[src/rtl/axi_read_arbiter.sv]
// Two-master read arbiter: icache and dcache share one AXI AR/R channel, one burst at a time.
// Optional AXI_ARB_ROUND_ROBIN_EN: tie-break alternates instead of fixed dcache priority.
module axi_read_arbiter #(
  parameter int ADDR_WIDTH = 64,
  parameter int DATA_WIDTH = 64
) (
  input  logic                  clk,
  input  logic                  reset,
  input  logic                  ic_arvalid,
  input  logic [ADDR_WIDTH-1:0] ic_araddr,
  input  logic [7:0]            ic_arlen,
  input  logic [2:0]            ic_arsize,
  input  logic [1:0]            ic_arburst,
  output logic                  ic_arready,
  output logic                  ic_rvalid,
  output logic [DATA_WIDTH-1:0] ic_rdata,
  output logic                  ic_rlast,
  input  logic                  ic_rready,
  input  logic                  dc_arvalid,
  input  logic [ADDR_WIDTH-1:0] dc_araddr,
  input  logic [7:0]            dc_arlen,
  input  logic [2:0]            dc_arsize,
  input  logic [1:0]            dc_arburst,
  output logic                  dc_arready,
  output logic                  dc_rvalid,
  output logic [DATA_WIDTH-1:0] dc_rdata,
  output logic                  dc_rlast,
  input  logic                  dc_rready,
  output logic                  m_axi_arvalid,
  output logic [ADDR_WIDTH-1:0] m_axi_araddr,
  output logic [7:0]            m_axi_arlen,
  output logic [2:0]            m_axi_arsize,
  output logic [1:0]            m_axi_arburst,
  input  logic                  m_axi_arready,
  input  logic                  m_axi_rvalid,
  input  logic [DATA_WIDTH-1:0] m_axi_rdata,
  input  logic                  m_axi_rlast,
  output logic                  m_axi_rready,
  output logic                  instruction_cache_reading,
  output logic                  data_cache_reading,
  output logic                  len_error
);

  typedef enum logic [1:0] {IDLE, ADDR, DATA} state_t;

  typedef struct packed {
    logic [ADDR_WIDTH-1:0] addr;
    logic [7:0]            len;
    logic [2:0]            size;
    logic [1:0]            burst;
  } ar_req_t;

  state_t     state;
  ar_req_t    req;
  logic       gnt_ic, gnt_dc;
  logic [7:0] beat_cnt;
  logic       dc_wins, in_data, route_ic, route_dc, beat_ok;

`ifdef AXI_ARB_ROUND_ROBIN_EN
  logic last_dc;  // 1 when the dcache held the most recent grant
  assign dc_wins = dc_arvalid & (~ic_arvalid | ~last_dc);
`else
  assign dc_wins = dc_arvalid;
`endif

  // Request acceptance is combinational so the winner sees arready in its request cycle.
  assign ic_arready = (state == IDLE) & ic_arvalid & ~dc_wins;
  assign dc_arready = (state == IDLE) & dc_wins;

  assign in_data  = (state == DATA);
  assign route_ic = in_data & gnt_ic;
  assign route_dc = in_data & gnt_dc;

  assign m_axi_rready = (route_ic & ic_rready) | (route_dc & dc_rready);
  assign beat_ok      = m_axi_rvalid & m_axi_rready;

  assign ic_rvalid = route_ic & m_axi_rvalid;
  assign ic_rlast  = route_ic & m_axi_rlast;
  assign ic_rdata  = route_ic ? m_axi_rdata : '0;
  assign dc_rvalid = route_dc & m_axi_rvalid;
  assign dc_rlast  = route_dc & m_axi_rlast;
  assign dc_rdata  = route_dc ? m_axi_rdata : '0;

  assign m_axi_arvalid = (state == ADDR);
  assign m_axi_araddr  = req.addr;
  assign m_axi_arlen   = req.len;
  assign m_axi_arsize  = req.size;
  assign m_axi_arburst = req.burst;

  assign instruction_cache_reading = (state != IDLE) & gnt_ic;
  assign data_cache_reading        = (state != IDLE) & gnt_dc;

  always_ff @(posedge clk) begin
    if (reset) begin
      state     <= IDLE;
      req       <= '0;
      gnt_ic    <= 1'b0;
      gnt_dc    <= 1'b0;
      beat_cnt  <= '0;
      len_error <= 1'b0;
`ifdef AXI_ARB_ROUND_ROBIN_EN
      last_dc   <= 1'b0;
`endif
    end else begin
      case (state)
        IDLE: begin
          if (ic_arvalid | dc_arvalid) begin
            req    <= dc_wins ? '{dc_araddr, dc_arlen, dc_arsize, dc_arburst}
                              : '{ic_araddr, ic_arlen, ic_arsize, ic_arburst};
            gnt_dc <= dc_wins;
            gnt_ic <= ~dc_wins;
`ifdef AXI_ARB_ROUND_ROBIN_EN
            last_dc <= dc_wins;
`endif
            state  <= ADDR;
          end
        end
        ADDR: begin
          if (m_axi_arready) begin
            beat_cnt <= '0;
            state    <= DATA;
          end
        end
        DATA: begin
          if (beat_ok) begin
            beat_cnt <= beat_cnt + 8'd1;
            // rlast must coincide exactly with the beat whose count equals arlen
            if (m_axi_rlast != (beat_cnt == req.len)) len_error <= 1'b1;
            if (m_axi_rlast) begin
              gnt_ic <= 1'b0;
              gnt_dc <= 1'b0;
              state  <= IDLE;
            end
          end
        end
        default: state <= IDLE;
      endcase
    end
  end

endmodule

[config.mk]
export PLATFORM = asap7
export DESIGN_NAME = axi_read_arbiter
export DESIGN_NICKNAME = d
export VERILOG_FILES = /design/src/rtl/axi_read_arbiter.sv
export SDC_FILE = /design/constraint.sdc
export NUM_CORES = 1
export LEC_CHECK = 0
export BUFFER_PORTS_ARGS = -buffer_cell BUFx2_ASAP7_75t_R
export CAP_MARGIN = 15
export CORE_ASPECT_RATIO = 0.75
export CORE_MARGIN = 1.5
export CORE_UTILIZATION = 45
export CORNER = BC
export DETAILED_ROUTE_END_ITERATION = 16
export HOLD_SLACK_MARGIN = 2.0
export PLACE_DENSITY = 0.84
export SETUP_SLACK_MARGIN = 40.0
export SLEW_MARGIN = 20
export SYNTH_ARGS = -nofsm -noshare
export SYNTH_HDL_FRONTEND = slang
export SYNTH_SLANG_ARGS = --single-unit
[constraint.sdc]
# times in ps, capacitances in fF
create_clock -name clk -period 230 [get_ports clk]
set_input_delay 23 -clock clk [delete_from_list [all_inputs] [get_ports clk]]
set_output_delay 23 -clock clk [all_outputs]
set_load 3 [all_outputs]
==> reports/results.tsv, run 1 <==
metric	value	unit
Hold Path Stages	3	
CTS root buf	BUFx4	
total number of vias	9081	
Final setup viols	0	
Design Power	1910	µW
Syn Area/Cell	0.110	µm²
Leak Pwr	0.0895	µW
Max IR drop VDD	0.00613	V
RSZ-0062 raised after global routing	yes	
total clock sinks	90	
Starting Density	0.462	
antenna viol nets, final	0	
Critical Path RT	207	ps
CTS tree	done	
combinational family with the most area after synthesis	simple AND/OR/NAND/NOR gates	
top post-synthesis cells by area	DFFHQNx1, AND3x1, OA211x2	
number of max-cap violations	0	
Clock Skew	3.19	ps
Site Rows	43	
reg-to-reg startpoint	state[0]$_SDFFE_PP0P_	
routability cong.	0.623	
post-synthesis adder-cell area fraction	0	
# port buffers	442	
total CTS buffers	9	
nets	1437	
outcome	complete, no violations	
worst r2r path cells	8	
warnings from Yosys	1	
Worst R2R End	m_axi_araddr[50]$_SDFFE_PP0P_	
Seq cells post-synth	90	
final WL	3240	µm
complex-gate fraction of the synthesized area	0.213	
Post-Syn Nets	993	
Worst setup EP type	output port	
cell count after synthesis	766	
IO Count	443	
Core Area	183	µm²
f_max	4770	MHz
area leader, netlist	DFFHQNx1	
Starting DRT DRC Count	255	
global route total overflow	0	
first-pass GRT wire length	4650	µm
Layout Area Growth over Synthesis	51.1	%
Hold Violations, Final	0	
maximum clock path buffer count	2	
final critical-path share of the clock period	0.912	
CTS clk-pin slew, worst paths	22	ps
n_diodes	0	
layout cell share with drive strength beyond 1	0.595	
gr usage total	0.130	
Critical Path Source Type	flip-flop	
Avg WL per Cell	2.49	µm
Worst Hold Class	primary input to flip-flop	
largest net degree at the start of global routing	75	
DIE WIDTH	18.8	µm
Slew HR	0.634	
Hold Path End	m_axi_araddr[4]$_SDFFE_PP0P_	
TNS Setup	0	ps
worst skew pair latency	49	ps
worst slew pin tran	117	ps
Synth top area share	0.311	
crit-path max FO	15	
die area	280	µm²
vias in the first global route	8215	
kind of critical path	flip-flop to output port	
Max Slew Vio Count	0	
First-pass DRT Iterations	4	
Cell Area, Synth	84.5	µm²
XOR/XNOR Fraction of Synth Area	0.0152	
power density over cell area	15000	mW/mm²
crit path time final	210	ps
dpl hpwl	2470	µm
Die H	14.9	µm
Post-route DRC	0	
Worst Min Path Start	ic_araddr[4]	
Netlist cell types	23	
Via density	6.99	
H-tree depth	3	
flop2flop setup slack	34	ps
Arr. time, crit path	187	ps
simple-gate share of the synthesized area	0.344	
sequential share of the synthesized area	0.311	
[report_power, final]
group / internal (µW) / leakage, µW / switching [µW]
Combinational: 414 / 0.0734 / 366
Clock: 176 / 0.00152 / 218
Sequential: 683 / 0.0145 / 55.7
[what timing repair did]
action                                  4_1_cts  5_1_grt
hold buffers                                  4        8
pin swaps                                    33       15
endpoints found under the hold margin         4        8
setup buffers                                 7        7
gates resized for setup                     104       54
endpoints found under the setup margin      143      224
gates cloned                                 13        9
[registers in the layout, summed over array words and instances (netlist names)]
signal / flops
state: 2
beat_cnt: 8
m_axi_arburst: 2
m_axi_arsize: 3
len_error: 1
gnt_dc: 1
m_axi_arlen: 8
m_axi_araddr: 64
gnt_ic: 1
[cell usage after synthesis]
cell type    n
AND3x1     143
DFFHQNx1    90
INVx1       89
NAND2x1     84
AND2x2      83
AO21x1      81
OA211x2     80
BUFx2       61
NOR2x1       9
XNOR2x2      8
BUFx6f       7
OA21x2       7
BUFx3        6
OAI21x1      3
OR3x1        3
AOI21x1      2
NAND3x1      2
OR2x2        2
OR4x1        2
AND4x1       1
AND5x1       1
AO22x2       1
AOI22x1      1
[metrics by stage]
step | utilization | worst slack, ps | instances | cell area, µm² | hold WS, ps
3_3_place_gp | 0.631 | 38.6 | 1237 | 116 | 39.6
2_1_floorplan | - | 51.0 | 766 | 84.5 | 30.8
6_report | 0.697 | 20.3 | 1300 | 128 | 3.74
3_5_place_dp | 0.631 | 34.9 | 1237 | 116 | 40.6
5_1_grt | 0.697 | 13.8 | 1300 | 128 | 1.18
4_1_cts | 0.670 | 22.1 | 1276 | 123 | 2.21
[final cells by class]
type / instances / area [µm²]
Tap cell: 86 / 2.51
Sequential cell: 90 / 26.3
Multi-Input combinational cell: 516 / 49.8
Clock buffer: 11 / 1.47
Fill cell: 1018 / 55.4
Inverter: 89 / 3.98
Clock inverter: 4 / 0.598
Timing Repair Buffer: 504 / 43.1
[worst max-delay path, cell delays in order, from the launching register on]
cell	delay [ps]
DFFHQNx1	43
INVx2	15
AND2x4	23
BUFx12f	18
AND3x1	19
BUFx2	17
[worst max-delay path by stage]
stage,from,to,slack [ps],cells past startpoint
after floorplan,state[1]$_SDFFE_PP0P_,dc_rdata[0],51,5
after global placement,state[0]$_SDFFE_PP0P_,m_axi_araddr[26]$_SDFFE_PP0P_,39,5
after detailed placement,state[0]$_SDFFE_PP0P_,m_axi_araddr[17]$_SDFFE_PP0P_,35,5
after CTS,state[1]$_SDFFE_PP0P_,dc_rdata[53],22,5
after global routing,state[1]$_SDFFE_PP0P_,ic_rdata[29],14,5
final,state[1]$_SDFFE_PP0P_,dc_rdata[10],20,5
[routing by layer]
layer	part of all wire	wire (µm)	track usage
M7	0	0	0
M2	0.34	1090	0.267
M5	0.12	386	0.0942
M6	0	0	0
M3	0.41	1330	0.218
M4	0.13	436	0.0660
[kinds of logic after synthesis]
| family | count (synthesis) |
|---|---|
| buffers and inverters | 163 |
| flip-flops | 90 |
| XOR/XNOR | 8 |
| AND/OR/NAND/NOR | 330 |
| AO/OA/AOI/OAI | 175 |
[cell usage in the layout, fill, tap and decap left out, types with 3 or more instances in the layout]
cell type  count
INVx1         85
OA211x2       80
XNOR2x2        8
BUFx6f        20
BUFx8          3
NOR2x1         9
BUFx4          9
INVx2          3
DFFHQNx1      89
BUFx12f       11
OA21x2         7
AND2x2        80
NAND2x2       10
BUFx2        390
NAND2x1       74
AND2x4         5
AO21x1        80
OAI21x1        3
BUFx3         73
OR3x1          3
AND3x1       140
Power figures use the tool's default switching activity.
==> run 2: changes to the inputs <==
==> constraint.sdc (replaced) <==
# times in ps, capacitances in fF
create_clock -name clk -period 213 [get_ports clk]
set_input_delay 21.3 -clock clk [delete_from_list [all_inputs] [get_ports clk]]
set_output_delay 21.3 -clock clk [all_outputs]
set_load 3 [all_outputs]
==> reports/results.tsv, run 2 (same netlist as run 1, synthesis figures left out) <==
metric	value	unit	change
layout cell share with drive strength beyond 1	0.592		-0.00228
routability cong.	0.615		-1.3%
Post-route DRC	0		unchanged
Critical Path Source Type	flip-flop		
worst skew pair latency	49	ps	about the same
first-pass GRT wire length	4670	µm	+0.39%
Max Slew Vio Count	0		unchanged
Max IR drop VDD	0.00672	V	+9.6%
power density over cell area	16000	mW/mm²	+7.1%
kind of critical path	flip-flop to output port		
multi-input logic area	48.8	µm²	-1.8%
global route total overflow	0		unchanged
H-tree depth	3		unchanged
Layout Area Growth over Synthesis	52.9	%	
Slew HR	0.589		-0.0453
Cell Chain, Critical Path	INVx2 > AND2x4 > BUFx10 > AND3x1 > BUFx3		
DIE WIDTH	18.8	µm	unchanged
routed wl M4	498	µm	+14%
commonest non-fill, non-tap cell in the layout	BUFx2		
# fillers	1024		+0.59%
total CTS buffers	9		unchanged
die area	280	µm²	unchanged
maximum clock path buffer count	2		unchanged
First-pass DRT Iterations	4		unchanged
dpl hpwl	2450	µm	-0.63%
largest net degree at the start of global routing	68		-9.3%
Worst Hold Class	primary input to flip-flop		
Final Util	0.706		+0.00844
CTS root buf	BUFx4		
antenna viol nets, final	0		unchanged
Core Area	183	µm²	unchanged
Die H	14.9	µm	unchanged
total clock sinks	90		unchanged
RSZ-0062 raised after global routing	yes		
f_max	4740	MHz	
Site Rows	43		unchanged
crit-path max FO	8		-7
Avg WL per Cell	2.49	µm	-0.18%
gr usage total	0.131		+0.000982
CTS clk-pin slew, worst paths	22	ps	about the same
max reg flops	64		unchanged
final critical-path share of the clock period	0.990		
Final setup viols	0		unchanged
CP max stage delay	44	ps	about the same
Hold Violations, Final	0		unchanged
Arr. time, crit path	189	ps	+3 ps
Starting DRT DRC Count	259		+1.6%
Critical Path RT	192	ps	-15 ps
M2 wire length	1050	µm	-3.6%
critical path's slowest cell	DFFHQNx1		
Clock Skew	3.08	ps	-0.100 ps
n_diodes	0		unchanged
vias in the first global route	8273		+0.71%
outcome	complete, no violations		
IO Count	443		unchanged
final WL	3310	µm	+2.1%
Min Hold Slack	3.62	ps	-0.124 ps
Via density	6.98		-0.10%
number of max-cap violations	0		unchanged
M3 routed WL	1380	µm	+3.8%
CTS tree	done		
Storage cell area	26.3	µm²	unchanged
Starting Density	0.462		unchanged
nets	1466		+2.0%
worst slew pin tran	132	ps	+14.5 ps
most frequent cells in the layout	BUFx2, AND3x1, BUFx3		
# port buffers	442		unchanged
Worst setup EP type	output port		
crit path time final	211	ps	
total number of vias	9281		+2.2%
Leak Pwr	0.0911	µW	+1.8%
## run 2: changes by cell type in the layout (fill, tap and decap cells not counted), moves of 2 or more
cell     before  now
BUFx3        73  131
BUFx2       390  373
NAND2x1      74   84
NAND2x2      10    0
BUFx6f       20   12
AND2x4        5    2
AND3x1      140  143
BUFx12f      11    8
BUFx8         3    0
AND3x2        2    0
BUFx16f       2    4
INVx3         2    0
INVx6         0    2
## run 2: worst paths after layout
check / startpoint / to / slack [ps] / cells past startpoint
setup reg to reg: state[0]$_SDFFE_PP0P_ / m_axi_araddr[0]$_SDFFE_PP0P_ / 7 / 7
hold / removal: ic_araddr[0] / m_axi_araddr[0]$_SDFFE_PP0P_ / 4 / 3
hold reg to reg: beat_cnt[6]$_SDFFE_PP0P_ / beat_cnt[6]$_SDFFE_PP0P_ / 44 / 1
setup / recovery: state[1]$_SDFFE_PP0P_ / dc_rdata[38] / 2 / 5
## run 2: critical path, delay by kind of cell (launching register included)
family / cells / cell delay [ps]
buffers and inverters: 3 / 51
DFF: 1 / 44
and+or+nand+nor: 2 / 42
## run 2: cell type report
type,instances,share of cell area
clock buffers,12,0.0129
clock inverters,4,0.00530
flip-flops and latches,90,0.203
multi-input cells,515,0.378
inverters,89,0.0305
well taps,86,0.0194
repair buffers,534,0.351
## run 2: what timing repair did
| item | CTS | global route |
|---|---|---|
| pin swaps | 14 | 37 |
| endpoints found under the hold margin | 24 | 25 |
| hold buffers | 25 | 25 |
| cloned | 13 | 8 |
| endpoints found under the setup margin | 220 | 226 |
| setup buffers | 6 | 3 |
| gates resized for setup | 88 | 87 |
## run 2: metal layers
metal	part of all wire	GRT usage	up-vias
M1	-	-	3500
M2	0.32	0.257	4565
M3	0.42	0.222	883
M4	0.15	0.0797	333
M5	0.11	0.0913	0
M6	0	0	0
M7	0	0	-
## run 2: stage by stage
step / instance area (µm²) / setup WS, ps / TNS, ps / std cells / power (µW)
detailed placement: 115 / 17.7 / 0 / 1234 / 1520
global route: 129 / -4.88 / -182 / 1330 / 2130
CTS: 124 / 3.12 / 0 / 1294 / 2030
floorplan: 84.5 / 39.8 / 0 / 766 / 1310
global placement: 115 / 25.3 / 0 / 1234 / 1510
finish: 129 / 2.21 / 0 / 1330 / 2070
## run 2: power by group
| part | total (µW) | switching [µW] | internal, µW |
|---|---|---|---|
| Sequential | 795 | 57.2 | 738 |
| Combinational | 809 | 387 | 422 |
| Clock | 470 | 250 | 220 |
==> run 3: changes to the inputs <==
--- a/config.mk
+++ b/config.mk
@@ -13,7 +13,7 @@
 export CORNER = BC
 export DETAILED_ROUTE_END_ITERATION = 16
 export HOLD_SLACK_MARGIN = 2.0
-export PLACE_DENSITY = 0.84
+export PLACE_DENSITY = 0.81
 export SETUP_SLACK_MARGIN = 40.0
 export SLEW_MARGIN = 20
 export SYNTH_ARGS = -nofsm -noshare
==> reports/results.tsv, run 3 (same netlist as run 1, synthesis figures left out) <==
metric	value	unit	change
outcome	complete, no violations		
kind of critical path	flip-flop to output port		
Final WS setup	5.64	ps	+3.44 ps
Cell Chain, Critical Path	INVx2 > AND2x6 > BUFx12f > AND3x1 > BUFx3		
gr usage total	0.133		+0.00191
Critical Path RT	192	ps	about the same
commonest non-fill, non-tap cell in the layout	BUFx2		
Post-route DRC	0		unchanged
CTS root buf	BUFx4		
dpl hpwl	2480	µm	+0.89%
most frequent cells in the layout	BUFx2, AND3x1, BUFx3		
worst skew pair latency	49	ps	about the same
largest net degree at the start of global routing	61		-10%
final WL	3260	µm	-1.6%
maximum clock path buffer count	2		unchanged
DP Cell Count	1238		+0.32%
worst slew pin tran	102	ps	-30.1 ps
total number of vias	9105		-1.9%
antenna viol nets, final	0		unchanged
total CTS buffers	9		unchanged
Final setup viols	0		unchanged
crit-path max FO	24		+16
die area	280	µm²	unchanged
first-pass GRT wire length	4740	µm	+1.5%
Site Rows	43		unchanged
routability cong.	0.589		-4.3%
total clock sinks	90		unchanged
# port buffers	442		unchanged
Worst setup EP type	output port		
final critical-path share of the clock period	0.974		-0.0161
Core Area	183	µm²	unchanged
Worst Hold Class	primary input to flip-flop		
CTS tree	done		
f_max	4820	MHz	+1.7%
Max IR drop VDD	0.00749	V	+12%
Arr. time, crit path	186	ps	-3 ps
Avg WL per Cell	2.45	µm	-1.7%
pre-CTS setup slack	27.0	ps	+9.30 ps
crit path time final	207	ps	-3.44 ps
H-tree depth	3		unchanged
Layout Area Growth over Synthesis	51.5	%	
n_diodes	0		unchanged
Max Slew Vio Count	0		unchanged
RSZ-0062 raised after global routing	yes		
Starting DRT DRC Count	252		-2.7%
Leak Pwr	0.0886	µW	-2.7%
number of max-cap violations	0		unchanged
First-pass DRT Iterations	4		unchanged
Die H	14.9	µm	unchanged
flop2flop setup slack	25	ps	+18 ps
Starting Density	0.462		unchanged
layout cell share with drive strength beyond 1	0.594		+0.00113
critical path launch point	state[1]$_SDFFE_PP0P_		
Worst Min Path Start	ic_araddr[54]		
Critical Path Source Type	flip-flop		
IO Count	443		unchanged
Clock Skew	3.03	ps	-0.0565 ps
nets	1467		+0.068%
critical path's slowest cell	DFFHQNx1		
Post-Layout Cell Count	1331		+0.075%
DIE WIDTH	18.8	µm	unchanged
Via density	6.84		-2.0%
CTS clk-pin slew, worst paths	23	ps	about the same
power density over cell area	16100	mW/mm²	+0.61%
reg-to-reg startpoint	state[0]$_SDFFE_PP0P_		
max reg flops	64		unchanged
global route total overflow	0		unchanged
CP max stage delay	43	ps	about the same
vias in the first global route	8312		+0.47%
Slew HR	0.683		+0.0942
Hold Violations, Final	0		unchanged
## run 3: changes by cell type in the layout (fill, tap and decap cells not counted), sizes merged
cell	change
AND2	-1
OAI21	+2
## run 3: power breakdown
group          leakage (µW)  internal (µW)  switching (µW)
registers            0.0145            738            57.4
logic                0.0723            412             388
clock network       0.00183            225             247
## run 3: routing by layer
layer	vias up	GRT usage	routed length, µm
M7	-	0	0
M6	0	0	0
M5	0	0.0861	370
M4	326	0.0738	464
M3	800	0.232	1360
M2	4474	0.265	1060
M1	3505	-	-
## run 3: cell type report
class	instances	area, µm²
Clock buffer	12	1.71
Inverter	89	3.95
Timing Repair Buffer	534	43.7
Tap cell	86	2.51
Fill cell	1027	55.1
Sequential cell	90	26.3
Multi-Input combinational cell	516	49.2
Clock inverter	4	0.671
## run 3: final timing paths
path / cells past startpoint / endpoint
max: 5 / ic_rdata[17]
min: 3 / m_axi_araddr[54]$_SDFFE_PP0P_
max reg2reg: 7 / m_axi_araddr[29]$_SDFFE_PP0P_
min reg2reg: 1 / beat_cnt[6]$_SDFFE_PP0P_
## run 3: critical path, delay by kind of cell, from the launching register on
family,cells,cell delay (ps)
buffers and inverters,3,47
DFF,1,43
and+or+nand+nor,2,42
## run 3: per-stage QoR
stage                     hold slack (ps)  TNS (ps)  cell area [µm²]   util  power (µW)
final                                3.12         0              128  0.699        2070
after global routing                 2.02     -1.64              128  0.699        2120
after CTS                            2.05         0              124  0.679        2050
after detailed placement             39.1         0              115  0.630        1520
after global placement               39.2         0              115  0.630        1510
after floorplan                      29.1         0             84.5      -        1310
## run 3: what timing repair did
action	CTS	global route
gates resized for setup	69	98
endpoints found under the hold margin	23	21
cloned	18	4
setup buffers	10	1
pin swaps	0	32
setup endpoints to repair	220	227
hold buffers	23	21
